**src/rtl/regfile_wb_queue_if.sv**
```systemverilog
// Writeback request, regfile write port and forwarding lookup signals of the writeback queue.
// The master side is the pipeline/regfile; the slave side is the queue itself.
interface regfile_wb_queue_if;
    logic        in_valid;
    logic        in_ready;
    logic [4:0]  in_reg;
    logic [31:0] in_data;
    logic        wb_stall;
    logic        RegWrite;
    logic [4:0]  WriteRegister;
    logic [31:0] WriteData;
    logic [4:0]  ReadRegister1;
    logic [4:0]  ReadRegister2;
    logic        fwd_hit1;
    logic [31:0] fwd_data1;
    logic        fwd_hit2;
    logic [31:0] fwd_data2;
    logic        empty;

    modport master (
        output in_valid, in_reg, in_data, wb_stall, ReadRegister1, ReadRegister2,
        input  in_ready, RegWrite, WriteRegister, WriteData,
        input  fwd_hit1, fwd_data1, fwd_hit2, fwd_data2, empty
    );

    modport slave (
        input  in_valid, in_reg, in_data, wb_stall, ReadRegister1, ReadRegister2,
        output in_ready, RegWrite, WriteRegister, WriteData,
        output fwd_hit1, fwd_data1, fwd_hit2, fwd_data2, empty
    );
endinterface

```
**src/rtl/regfile_wb_queue.sv**
```systemverilog
// Writeback FIFO in front of the regfile write port: one drain per cycle, registered
// write outputs, and youngest-first forwarding lookup for both decode read ports.
module regfile_wb_queue #(
    parameter int DEPTH = 4,
    parameter int AW    = 2
) (
    input  logic            clk,
    input  logic            reset,
    regfile_wb_queue_if.slave bus
);

    logic [4:0]    entryReg  [DEPTH];
    logic [31:0]   entryData [DEPTH];
    logic [AW-1:0] wrPtr;
    logic [AW-1:0] rdPtr;
    logic [AW:0]   count;

    logic          regWriteQ;
    logic [4:0]    writeRegQ;
    logic [31:0]   writeDataQ;

    logic          full;
    logic          doPush;
    logic          doStore;
    logic          doPop;

    assign full    = (count == (AW+1)'(DEPTH));
    assign doPush  = bus.in_valid && !full;
    // Writes to r0 complete the handshake but never occupy a slot.
    assign doStore = doPush && (bus.in_reg != 5'd0);
    assign doPop   = (count != '0) && !bus.wb_stall;

    always_ff @(posedge clk) begin
        if (reset) begin
            wrPtr      <= '0;
            rdPtr      <= '0;
            count      <= '0;
            regWriteQ  <= 1'b0;
            writeRegQ  <= '0;
            writeDataQ <= '0;
        end else begin
            if (doStore) begin
                wrPtr <= wrPtr + AW'(1);
            end
            if (doPop) begin
                rdPtr      <= rdPtr + AW'(1);
                regWriteQ  <= 1'b1;
                writeRegQ  <= entryReg[rdPtr];
                writeDataQ <= entryData[rdPtr];
            end else begin
                regWriteQ  <= 1'b0;
            end
            case ({doStore, doPop})
                2'b10:   count <= count + (AW+1)'(1);
                2'b01:   count <= count - (AW+1)'(1);
                default: count <= count;
            endcase
        end
    end

    // Slot contents need no reset: occupancy is tracked by count alone.
    always_ff @(posedge clk) begin
        if (doStore) begin
            entryReg[wrPtr]  <= bus.in_reg;
            entryData[wrPtr] <= bus.in_data;
        end
    end

    // Walk from the output register to the youngest entry so later matches win.
    function automatic logic [32:0] lookup(input logic [4:0] addr);
        logic [32:0]   res;
        logic [AW-1:0] idx;
        res = '0;
        if (addr != 5'd0) begin
            if (regWriteQ && (writeRegQ == addr)) begin
                res = {1'b1, writeDataQ};
            end
            for (int k = 0; k < DEPTH; k++) begin
                idx = rdPtr + AW'(k);
                if (((AW+1)'(k) < count) && (entryReg[idx] == addr)) begin
                    res = {1'b1, entryData[idx]};
                end
            end
        end
        return res;
    endfunction

    assign {bus.fwd_hit1, bus.fwd_data1} = lookup(bus.ReadRegister1);
    assign {bus.fwd_hit2, bus.fwd_data2} = lookup(bus.ReadRegister2);

    assign bus.in_ready      = !full;
    assign bus.RegWrite      = regWriteQ;
    assign bus.WriteRegister = writeRegQ;
    assign bus.WriteData     = writeDataQ;
    assign bus.empty         = (count == '0) && !regWriteQ;

endmodule
```
**src/flat_wrapper.sv**
```systemverilog
// flat-port wrapper written by rule: the top's interface ports become plain ports
module regfile_wb_queue_flat 
#(
    parameter int DEPTH = 4,
    parameter int AW    = 2
)
  (clk, reset, bus_in_valid, bus_in_reg, bus_in_data, bus_wb_stall, bus_ReadRegister1, bus_ReadRegister2, bus_in_ready, bus_RegWrite, bus_WriteRegister, bus_WriteData, bus_fwd_hit1, bus_fwd_data1, bus_fwd_hit2, bus_fwd_data2, bus_empty);
  regfile_wb_queue_if bus_i ();
  input  logic clk;
  input  logic reset;
  input wire logic [$bits(bus_i.in_valid)-1:0] bus_in_valid;
  input wire logic [$bits(bus_i.in_reg)-1:0] bus_in_reg;
  input wire logic [$bits(bus_i.in_data)-1:0] bus_in_data;
  input wire logic [$bits(bus_i.wb_stall)-1:0] bus_wb_stall;
  input wire logic [$bits(bus_i.ReadRegister1)-1:0] bus_ReadRegister1;
  input wire logic [$bits(bus_i.ReadRegister2)-1:0] bus_ReadRegister2;
  output wire logic [$bits(bus_i.in_ready)-1:0] bus_in_ready;
  output wire logic [$bits(bus_i.RegWrite)-1:0] bus_RegWrite;
  output wire logic [$bits(bus_i.WriteRegister)-1:0] bus_WriteRegister;
  output wire logic [$bits(bus_i.WriteData)-1:0] bus_WriteData;
  output wire logic [$bits(bus_i.fwd_hit1)-1:0] bus_fwd_hit1;
  output wire logic [$bits(bus_i.fwd_data1)-1:0] bus_fwd_data1;
  output wire logic [$bits(bus_i.fwd_hit2)-1:0] bus_fwd_hit2;
  output wire logic [$bits(bus_i.fwd_data2)-1:0] bus_fwd_data2;
  output wire logic [$bits(bus_i.empty)-1:0] bus_empty;
  assign bus_i.in_valid = bus_in_valid;
  assign bus_i.in_reg = bus_in_reg;
  assign bus_i.in_data = bus_in_data;
  assign bus_i.wb_stall = bus_wb_stall;
  assign bus_i.ReadRegister1 = bus_ReadRegister1;
  assign bus_i.ReadRegister2 = bus_ReadRegister2;
  assign bus_in_ready = bus_i.in_ready;
  assign bus_RegWrite = bus_i.RegWrite;
  assign bus_WriteRegister = bus_i.WriteRegister;
  assign bus_WriteData = bus_i.WriteData;
  assign bus_fwd_hit1 = bus_i.fwd_hit1;
  assign bus_fwd_data1 = bus_i.fwd_data1;
  assign bus_fwd_hit2 = bus_i.fwd_hit2;
  assign bus_fwd_data2 = bus_i.fwd_data2;
  assign bus_empty = bus_i.empty;
  regfile_wb_queue #(.DEPTH(DEPTH), .AW(AW)) u_core (.clk(clk), .reset(reset), .bus(bus_i));
endmodule
```
**config.mk**
```make
export PLATFORM = asap7
export DESIGN_NAME = regfile_wb_queue_flat
export DESIGN_NICKNAME = d
export VERILOG_FILES = /design/src/rtl/regfile_wb_queue_if.sv /design/src/rtl/regfile_wb_queue.sv /design/src/flat_wrapper.sv
export SDC_FILE = /design/constraint.sdc
export NUM_CORES = 1
export LEC_CHECK = 0
export BUFFER_PORTS_ARGS = -buffer_cell BUFx2_ASAP7_75t_R
export CAP_MARGIN = 5
export CORE_MARGIN = 1
export CORE_UTILIZATION = 30
export CORNER = TC
export CTS_CLUSTER_DIAMETER = 20
export CTS_CLUSTER_SIZE = 25
export DETAILED_ROUTE_END_ITERATION = 16
export PLACE_DENSITY = 0.55
export SYNTH_ARGS = -nofsm -noshare
export SYNTH_HDL_FRONTEND = slang
export SYNTH_SLANG_ARGS = --single-unit
```
**constraint.sdc**
```tcl
# times in ps, capacitances in fF
create_clock -name clk -period 380 [get_ports clk]
set_input_delay 19 -clock clk [delete_from_list [all_inputs] [get_ports clk]]
set_output_delay 19 -clock clk [all_outputs]
set_load 0.5 [all_outputs]
```
==> run_results.csv, run 1 <==
group,metric,value,unit
sta,hold_violations,0,
sta,hold_slack,8.95,ps
sta,post-route-period-util,140,%
setup_path,worstSetupStartpointType,"flip-flop",
synthesis,syn_area_per_cell,0.111,um^2
cts,tritoncts.num_buffers,17,
routing,first_pass_iters,5,
grt,top_usage_layer,"M2",
sta,max-slew-margin-rel,13.6,%
setup_path,timing.rr.end,"u_core.entryReg[0][3]",
setup_path,path_class,"flip-flop to output port",
die,placementRows,102,
synthesis,synth_cell_types,33,
worst_hold_path,min-delay-start,"bus_in_data[25]",
placement,dpl-instance-area,248,um^2
worst_hold_path,holdPathEnd,"u_core.entryData[0][25]",
pwr,ir_drop,6.65,mV
sta,final.setup.tns,-9300,ps
run_status,outcome,"finished, violations left",
routing,wl_per_cell,2.68,um
setup_path,endpoint_kind,"output port",
layout,antenna_cells,0,
layout,postLayoutCellArea,272,um^2
setup_path,critPathMaxFanout,12,
sta,layout_setup_ws,-152,ps
synthesis,synth_cells,2071,
layout,final_cell_mix,"AO21x1, OA211x2, BUFx2",
pwr,power.total,5.04,mW
flow_run,drv_cap,0,
layout,utilization,35.7,%
sta,rsz0062_at_grt,"yes",
cts,cts_tree,"done",
layout,fin_nets,2405,
placement,numPortBuffers,156,
cts,cts_buffer_depth,2,
cts,htree_levels,4,
routing,routed_wl,7.03,mm
die,die_w,29.7,um
synthesis,synth-seq-cells,195,
layout,drive_above_1_share,41.1,%
setup_path,rr_startpoint,"u_core.count[1]",
die,die_area,881,um^2
die,initial_core_util,30.2,%
setup_path,critPathArrivalTime,513,ps
worst_hold_path,whs_path_depth,5,
cts,cts_root_buf,"BUFx8",
grt,grt_use_total,9.39,%
synthesis,synth_seq_area_share,24.7,%
synthesis,synth_area,230,um^2
sta,finalClockSkew,8.46,ps
sta,max_clock_freq,1880,MHz
cts,cts.clk_slew.worst_paths,17,ps
synthesis,synth_fp_nets,2122,
placement,placed_cells,2426,
setup_path,rrSetupSlack,19,ps
grt,grt_pass1_vias,18300,
routing,vias_per_cell,7.86,
setup_path,r2r_cells,9,
grt,grt_max_degree,120,
pwr,leakage,271,nW
pwr,powerDensity,18600,nW/um^2
grt,use_m2,21.5,%
sta,fin_crit,532,ps
placement,dpl.hpwl,4.88,mm
layout,fin_cells,2623,
sta,finalSetupViolCount,66,
layout,area_growth,18.1,%
die,ioPinCount,157,
die,coreArea,761,um^2
placement,place_congestion,0.572,
sta,slew_violations,0,
layout,fill_cells,3759,
run_status,violations,"negative setup slack",
grt,m3_usage,19.4,%
setup_path,required,361,ps
worst_hold_path,hp-class,"input pin to flip-flop",
routing,drt_iter0_markers,558,
setup_path,crit_path_start,"u_core.rdPtr[0]",
routing,vias,20600,
layout,final_common_cell,"AO21x1",
cts,insertion_delay,86,ps
synthesis,yosys_warnings,1,
routing,antenna_left,0,
cts,clock_sinks,195,
grt,m4_usage,2.60,%
die,die_h,29.7,um
grt,grt.overflow.total,0,
placement,pre_cts_slack,-73.4,ps
grt,grt_pass1_wl,10.4,mm
routing,drc_errors,0,
sta,worstMarginPinSlew,276,ps
[critical path, cell delays in order, from the launching register on]
cell and delay (ps):
DFFHQNx3 87, BUFx6f 32, NAND2x1 13, OA211x2 28
AO21x2 21, XNOR2x2 38, OR5x2 65, BUFx6f 28
OA21x2 20, AO221x1 29, OA211x2 40, BUFx3 21
[how the worst max path moves through the flow]
stage	to	depth (start not counted)
finish	bus_fwd_data2[11]	11
global route	bus_fwd_data2[11]	11
CTS	bus_fwd_data2[11]	11
detailed placement	bus_fwd_data2[30]	11
global placement	bus_fwd_hit2	11
floorplan	bus_fwd_data2[0]	12
[layout make-up]
type,instances,area [um^2],share of cell area (%)
Tap cell,256,7.46,2.75
Multi-Input combinational cell,1475,150,55.0
Clock inverter,8,1.06,0.392
Clock buffer,24,7.36,2.71
Inverter,204,8.97,3.30
Sequential cell,195,57.0,21.0
Timing Repair Buffer,461,40.4,14.9
[sequential cells by signal (all words and copies together), names as in the netlist, named ones only]
| name | flops |
|---|---|
| u_core.count | 3 |
| u_core.wrPtr | 2 |
| u_core.bus.WriteData | 32 |
| u_core.entryData | 128 |
| u_core.bus.RegWrite | 1 |
| u_core.rdPtr | 2 |
| u_core.bus.WriteRegister | 5 |
| u_core.entryReg | 20 |
[synthesized netlist by cell type, drive strengths merged]
master / n / area share (%)
AOI211: 1 / 0.076
OA21: 41 / 1.8
OR5: 6 / 0.31
NOR3: 2 / 0.14
AO32: 2 / 0.10
BUF: 197 / 6.7
OAI21: 19 / 0.96
AND4: 2 / 0.089
NAND2: 256 / 9.7
AO211: 6 / 0.61
OA222: 1 / 0.076
XOR2: 12 / 0.84
DFFHQN: 195 / 25
AO21: 385 / 15
AO221: 70 / 4.4
OR2: 7 / 0.27
INV: 204 / 3.9
XNOR2: 17 / 1.2
AND3: 14 / 0.53
AOI21: 31 / 1.6
AND2: 52 / 2.0
OA31: 2 / 0.19
AO33: 2 / 0.13
OR4: 4 / 0.18
NOR2: 193 / 7.3
AO22: 5 / 0.29
OA211: 318 / 16
OR3: 27 / 1.0
[kinds of logic (layout without fill, tap and decap cells)]
family                 after synthesis  in the layout  share of synthesized area [%]
flip-flops                         195            195                           24.7
buffers and inverters              401            697                           10.6
AO/OA/AOI/OAI                      883            883                           41.0
AND/OR/NAND/NOR                    563            563                           21.6
XOR/XNOR                            29             29                           2.02
[timing repair]
action                                  in CTS  in global routing
pin swaps                                    9                  3
hold buffers                               155                  0
resized for setup                           41                 43
setup buffers                                1                  1
gates cloned                                 6                  2
endpoints found under the hold margin      155                  0
endpoints found under the setup margin      66                 73
[per-layer routing]
| metal | wire length [um] | vias to the layer above |
|---|---|---|
| M1 | - | 7829 |
| M2 | 2660 | 11300 |
| M3 | 3470 | 1314 |
| M4 | 722 | 184 |
| M5 | 184 | 0 |
| M6 | 0 | 0 |
| M7 | 0 | - |
[report_power, final]
group          internal (mW)  switching (mW)  leakage, nW  total [mW]
clock network          0.428           0.278         12.7       0.706
logic                   1.47            1.37          213        2.84
registers               1.15           0.348         44.8        1.50
total                   3.05            1.99          271        5.04
(Power assumes the default switching activity.)
==> run 2, diff against run 1 <==
==> constraint.sdc (replaced) <==
# times in ps, capacitances in fF
create_clock -name clk -period 380 [get_ports clk]
set_input_delay 19 -clock clk [delete_from_list [all_inputs] [get_ports clk]]
set_output_delay 19 -clock clk [all_outputs]
set_load 1 [all_outputs]
==> run 2 against run 1 <==
The run still ends with negative setup slack unresolved; routed wire length rose by 0.75%; clock-buffer cell count fell by 6; worst setup slack got worse by 5.3 ps; utilization fell by 0.41 points; register-to-register slack improved by 3 ps; non-clock buffer count fell by 14; via count rose by 0.15%; clock skew fell by 1.5 ps; first-iteration DRC count rose by 9.9%; critical path type unchanged.
==> run_results.csv, run 2 (synthesis gave the netlist of run 1 again) <==
group,metric,value,unit
placement,dpl.hpwl,4.87,mm
setup_path,required,361,ps
die,placementRows,102,
layout,fin_nets,2391,
setup_path,critPathMaxFanout,36,
die,ioPinCount,157,
routing,antenna_left,0,
die,coreArea,761,um^2
setup_path,worstSetupStartpointType,"flip-flop",
die,die_area,881,um^2
layout,drive_above_1_share,40.4,%
placement,pre_cts_slack,-65.5,ps
pwr,p_comb_share,57.3,%
layout,final_cell_mix,"AO21x1, OA211x2, BUFx2",
sta,fin_crit,537,ps
die,die_h,29.7,um
sta,max_clock_freq,1860,MHz
cts,tritoncts.num_buffers,17,
routing,first_pass_iters,4,
routing,vias_per_cell,7.92,
grt,grt.overflow.total,0,
cts,cts.clk_slew.worst_paths,16,ps
pwr,seqPwrFrac,30.1,%
worst_hold_path,hp-class,"input pin to flip-flop",
run_status,violations,"negative setup slack",
die,initial_core_util,30.2,%
placement,place_congestion,0.563,
layout,utilization,35.3,%
sta,layout_setup_ws,-157,ps
routing,drt_iter0_markers,613,
pwr,leakage,264,nW
cts,insertion_delay,86,ps
sta,max-slew-margin-rel,16.9,%
pwr,p_clk_share,12.5,%
sta,post-route-period-util,141,%
grt,grt_use_total,9.45,%
placement,dpl-instance-area,249,um^2
sta,finalSetupViolCount,66,
routing,wl_per_cell,2.72,um
pwr,p_sw_share,40.6,%
cts,cts_tree,"done",
setup_path,critPathArrivalTime,518,ps
layout,final_common_cell,"AO21x1",
setup_path,path_class,"flip-flop to output port",
die,die_w,29.7,um
pwr,ir_drop,5.31,mV
pwr,p_int,2.94,mW
layout,largest_reg_flops,128,
grt,grt_max_degree,117,
cts,clock_sinks,195,
placement,numPortBuffers,156,
flow_run,drv_cap,0,
sta,rsz0062_at_grt,"yes",
sta,hold_violations,0,
pwr,powerDensity,18500,nW/um^2
cts,htree_levels,4,
layout,postLayoutCellArea,269,um^2
routing,vias,20700,
routing,drc_errors,0,
layout,area_growth,16.8,%
sta,slew_violations,0,
sta,finalClockSkew,6.99,ps
grt,grt_pass1_wl,10.4,mm
grt,grt_pass1_vias,18200,
sta,worstMarginPinSlew,266,ps
layout,antenna_cells,0,
cts,cts_root_buf,"BUFx8",
pwr,p_switching,2.01,mW
run_status,outcome,"finished, violations left",
routing,routed_wl,7.09,mm
layout,regMostFlops,"u_core.entryData",
setup_path,endpoint_kind,"output port",
sta,hold_slack,10.4,ps
cts,cts_buffer_depth,2,
## run 2: final cells by class
class,count,area [um^2]
Inverter,204,8.97
Clock buffer,18,5.51
Tap cell,256,7.46
Fill cell,3773,493
Timing Repair Buffer,447,38.7
Multi-Input combinational cell,1475,149
Sequential cell,195,57.0
Clock inverter,14,1.87
## run 2: stage by stage
stage	power (mW)	std cells	TNS [ps]
after floorplan	3.76	2071	-194
after global placement	4.21	2421	-3629
after detailed placement	4.23	2421	-3792
after CTS	4.94	2609	-9880
after global routing	5.14	2609	-10742
final	4.95	2609	-9778
## run 2: final timing paths
path                                              start                 endpoint  slack (ps)  cells past startpoint
worst max-delay path                    u_core.rdPtr[0]         bus_fwd_data2[1]        -157                     12
worst min-delay path                     bus_in_data[5]   u_core.entryData[2][5]          10                      5
worst max register to register          u_core.count[1]    u_core.entryReg[3][1]          23                      9
worst min register to register  u_core.entryData[0][30]  u_core.entryData[0][30]          77                      2
## run 2: power groups by stage
stage          Combinational (mW)  Sequential, mW  Clock [mW]
4_1_cts                      2.82            1.49       0.629
5_1_grt                      2.98            1.52       0.647
2_1_floorplan                2.29            1.47           0
6_report                     2.84            1.49       0.621
3_3_place_gp                 2.70            1.51           0
3_5_place_dp                 2.72            1.51           0
## run 2: timing repair
| action | CTS | global route |
|---|---|---|
| hold buffers | 155 | 0 |
| resized for setup | 20 | 22 |
| setup buffers | 1 | 0 |
| endpoints found under the hold margin | 153 | 0 |
| endpoints found under the setup margin | 66 | 72 |
| cloned | 0 | 0 |
| pin swaps | 0 | 1 |
## run 2: worst max-delay path, stage by stage (launching register included)
cell and delay, ps:
DFFHQNx3 73, BUFx12f 30, NAND2x2 13, OA211x2 39, NOR2x1 17, XNOR2x2 37, OR5x1 48, AOI211x1 27
BUFx3 37, BUFx3 27, NAND2x1 9, OA211x2 41, BUFx2 24
## run 2: per-layer routing
metal	vias to the layer above	wire, um	track usage [%]	part of all wire [%]
M1	7802	-	-	-
M2	11300	2740	22.0	39
M3	1331	3400	19.3	48
M4	213	758	2.69	11
M5	4	184	1.85	2.6
M6	0	0	0	0
M7	-	0	0	0
==> run 3, diff against run 2 <==
--- a/config.mk
+++ b/config.mk
@@ -5,7 +5,7 @@
 export SDC_FILE = /design/constraint.sdc
 export NUM_CORES = 1
 export LEC_CHECK = 0
-export BUFFER_PORTS_ARGS = -buffer_cell BUFx2_ASAP7_75t_R
+export BUFFER_PORTS_ARGS = -buffer_cell BUFx4_ASAP7_75t_R
 export CAP_MARGIN = 5
 export CORE_MARGIN = 1
 export CORE_UTILIZATION = 30
==> run 3 against run 2 <==
The run still ends with negative setup slack unresolved; total power is 2.8% higher; sequential share of layout area is 0.82 points lower; clock skew hardly changed; sequential power hardly changed; register-to-register slack worse by 21 ps; largest cell class unchanged.
==> run_results.csv, run 3 (synthesis gave the netlist of run 1 again) <==
group,metric,value,unit
worst_hold_path,whs_path_depth,4,
die,placementRows,102,
pwr,seqPwrFrac,29.3,%
die,die_area,881,um^2
sta,finalSetupViolCount,66,
pwr,leakage,296,nW
layout,fin_cells,2610,
sta,rsz0062_at_grt,"yes",
worst_hold_path,holdPathEnd,"u_core.entryData[0][26]",
cts,tritoncts.num_buffers,17,
sta,worstMarginPinSlew,256,ps
die,initial_core_util,30.2,%
routing,drc_errors,0,
worst_hold_path,hp-class,"input pin to flip-flop",
pwr,p_clk_share,13.0,%
setup_path,endpoint_kind,"output port",
setup_path,required,361,ps
die,ioPinCount,157,
cts,cts_tree,"done",
die,die_h,29.7,um
layout,fin_nets,2393,
pwr,p_int,3.07,mW
sta,final.setup.tns,-10254,ps
pwr,ir_drop,7.64,mV
setup_path,rrSetupSlack,1,ps
layout,fill_cells,3685,
layout,final_cell_mix,"AO21x1, OA211x2, NAND2x1",
grt,grt_use_total,9.63,%
layout,postLayoutCellArea,279,um^2
placement,placed_cells,2425,
cts,cts_buffer_depth,2,
layout,area_growth,21.4,%
placement,numPortBuffers,156,
routing,first_pass_iters,4,
routing,drt_iter0_markers,621,
cts,htree_levels,4,
die,die_w,29.7,um
grt,grt_pass1_wl,10.5,mm
setup_path,critPathArrivalTime,544,ps
setup_path,worstSetupStartpointType,"flip-flop",
routing,wl_per_cell,2.80,um
grt,grt_max_degree,83,
die,coreArea,761,um^2
sta,fin_crit,563,ps
sta,hold_slack,5.00,ps
layout,antenna_cells,0,
pwr,p_sw_share,39.7,%
sta,finalClockSkew,7.03,ps
setup_path,path_class,"flip-flop to output port",
layout,drive_above_1_share,40.8,%
pwr,p_comb_share,57.7,%
layout,utilization,36.7,%
layout,final_common_cell,"AO21x1",
grt,grt.overflow.total,0,
routing,vias_per_cell,7.91,
cts,cts_root_buf,"BUFx8",
placement,dpl-instance-area,253,um^2
routing,vias,20700,
sta,max-slew-margin-rel,20.0,%
worst_hold_path,min-delay-start,"bus_in_data[26]",
sta,post-route-period-util,148,%
layout,largest_reg_flops,128,
placement,place_congestion,0.581,
setup_path,critPathMaxFanout,72,
routing,routed_wl,7.31,mm
setup_path,r2r_cells,6,
grt,grt_pass1_vias,18200,
sta,hold_violations,0,
sta,slew_violations,0,
pwr,p_switching,2.02,mW
run_status,outcome,"finished, violations left",
cts,insertion_delay,84,ps
sta,max_clock_freq,1780,MHz
flow_run,drv_cap,0,
layout,regMostFlops,"u_core.entryData",
placement,dpl.hpwl,4.87,mm
cts,clock_sinks,195,
setup_path,timing.rr.end,"u_core.bus.WriteData[22]",
pwr,powerDensity,18200,nW/um^2
routing,antenna_left,0,
sta,layout_setup_ws,-183,ps
run_status,violations,"negative setup slack",
cts,cts.clk_slew.worst_paths,15,ps
[run 3: changes by cell type in the layout (fill, tap and decap cells not counted), sizes merged]
cell  before  now
BUF      465  471
INV      216  211
[run 3: timing repair]
item / CTS / global route
hold buffers: 124 / 2
resized for setup: 130 / 58
endpoints found under the setup margin: 66 / 68
setup buffers: 6 / 3
cloned: 14 / 5
pin swaps: 42 / 25
hold endpoints to repair: 152 / 3
[run 3: final cells by class]
cell class / count / area (um^2) / area share, %
inverter: 204 / 9.00 / 3.22
tap: 256 / 7.46 / 2.67
clock inverter: 9 / 1.43 / 0.512
clock buffer: 22 / 6.53 / 2.34
multi-input combinational: 1475 / 150 / 53.7
timing repair buffer: 449 / 48.0 / 17.2
sequential: 195 / 56.9 / 20.4
[run 3: worst max path at each step]
| stage | startpoint | endpoint |
|---|---|---|
| after CTS | flip-flop | bus_fwd_data2[30] |
| after detailed placement | flip-flop | bus_fwd_data1[0] |
| after global placement | flip-flop | bus_fwd_data1[1] |
| after global routing | flip-flop | bus_fwd_data2[22] |
| final | flip-flop | bus_fwd_data2[22] |
| after floorplan | flip-flop | bus_fwd_data1[2] |
[run 3: power groups by stage]
stage / clock network, mW / registers (mW) / logic (mW)
floorplan: 0 / 1.47 / 2.29
global placement: 0 / 1.50 / 2.76
detailed placement: 0 / 1.51 / 2.78
CTS: 0.668 / 1.49 / 2.90
global route: 0.688 / 1.51 / 3.07
finish: 0.661 / 1.49 / 2.94
[run 3: critical path, stage by stage, from the launching register on]
cell	delay, ps
DFFHQNx3	82
BUFx3	28
BUFx3	19
BUFx6f	24
OA211x2	77
AO21x1	30
AO221x1	30
OA211x2	35
OA211x2	31
BUFx4	27
[run 3: per-stage QoR]
| stage | total power, mW | setup WS [ps] |
|---|---|---|
| 6_report | 5.09 | -183 |
| 5_1_grt | 5.27 | -177 |
| 4_1_cts | 5.05 | -157 |
| 3_5_place_dp | 4.29 | -67.1 |
| 3_3_place_gp | 4.26 | -67.2 |
| 2_1_floorplan | 3.76 | -3.64 |
[run 3: metal layers]
layer | global-route usage [%] | vias up | wire [um]
M3 | 20.1 | 1324 | 3650
M2 | 22.0 | 11300 | 2770
M1 | - | 7805 | -
M4 | 2.38 | 202 | 696
M6 | 0 | 0 | 0
M7 | 0 | - | 0
M5 | 2.12 | 2 | 194
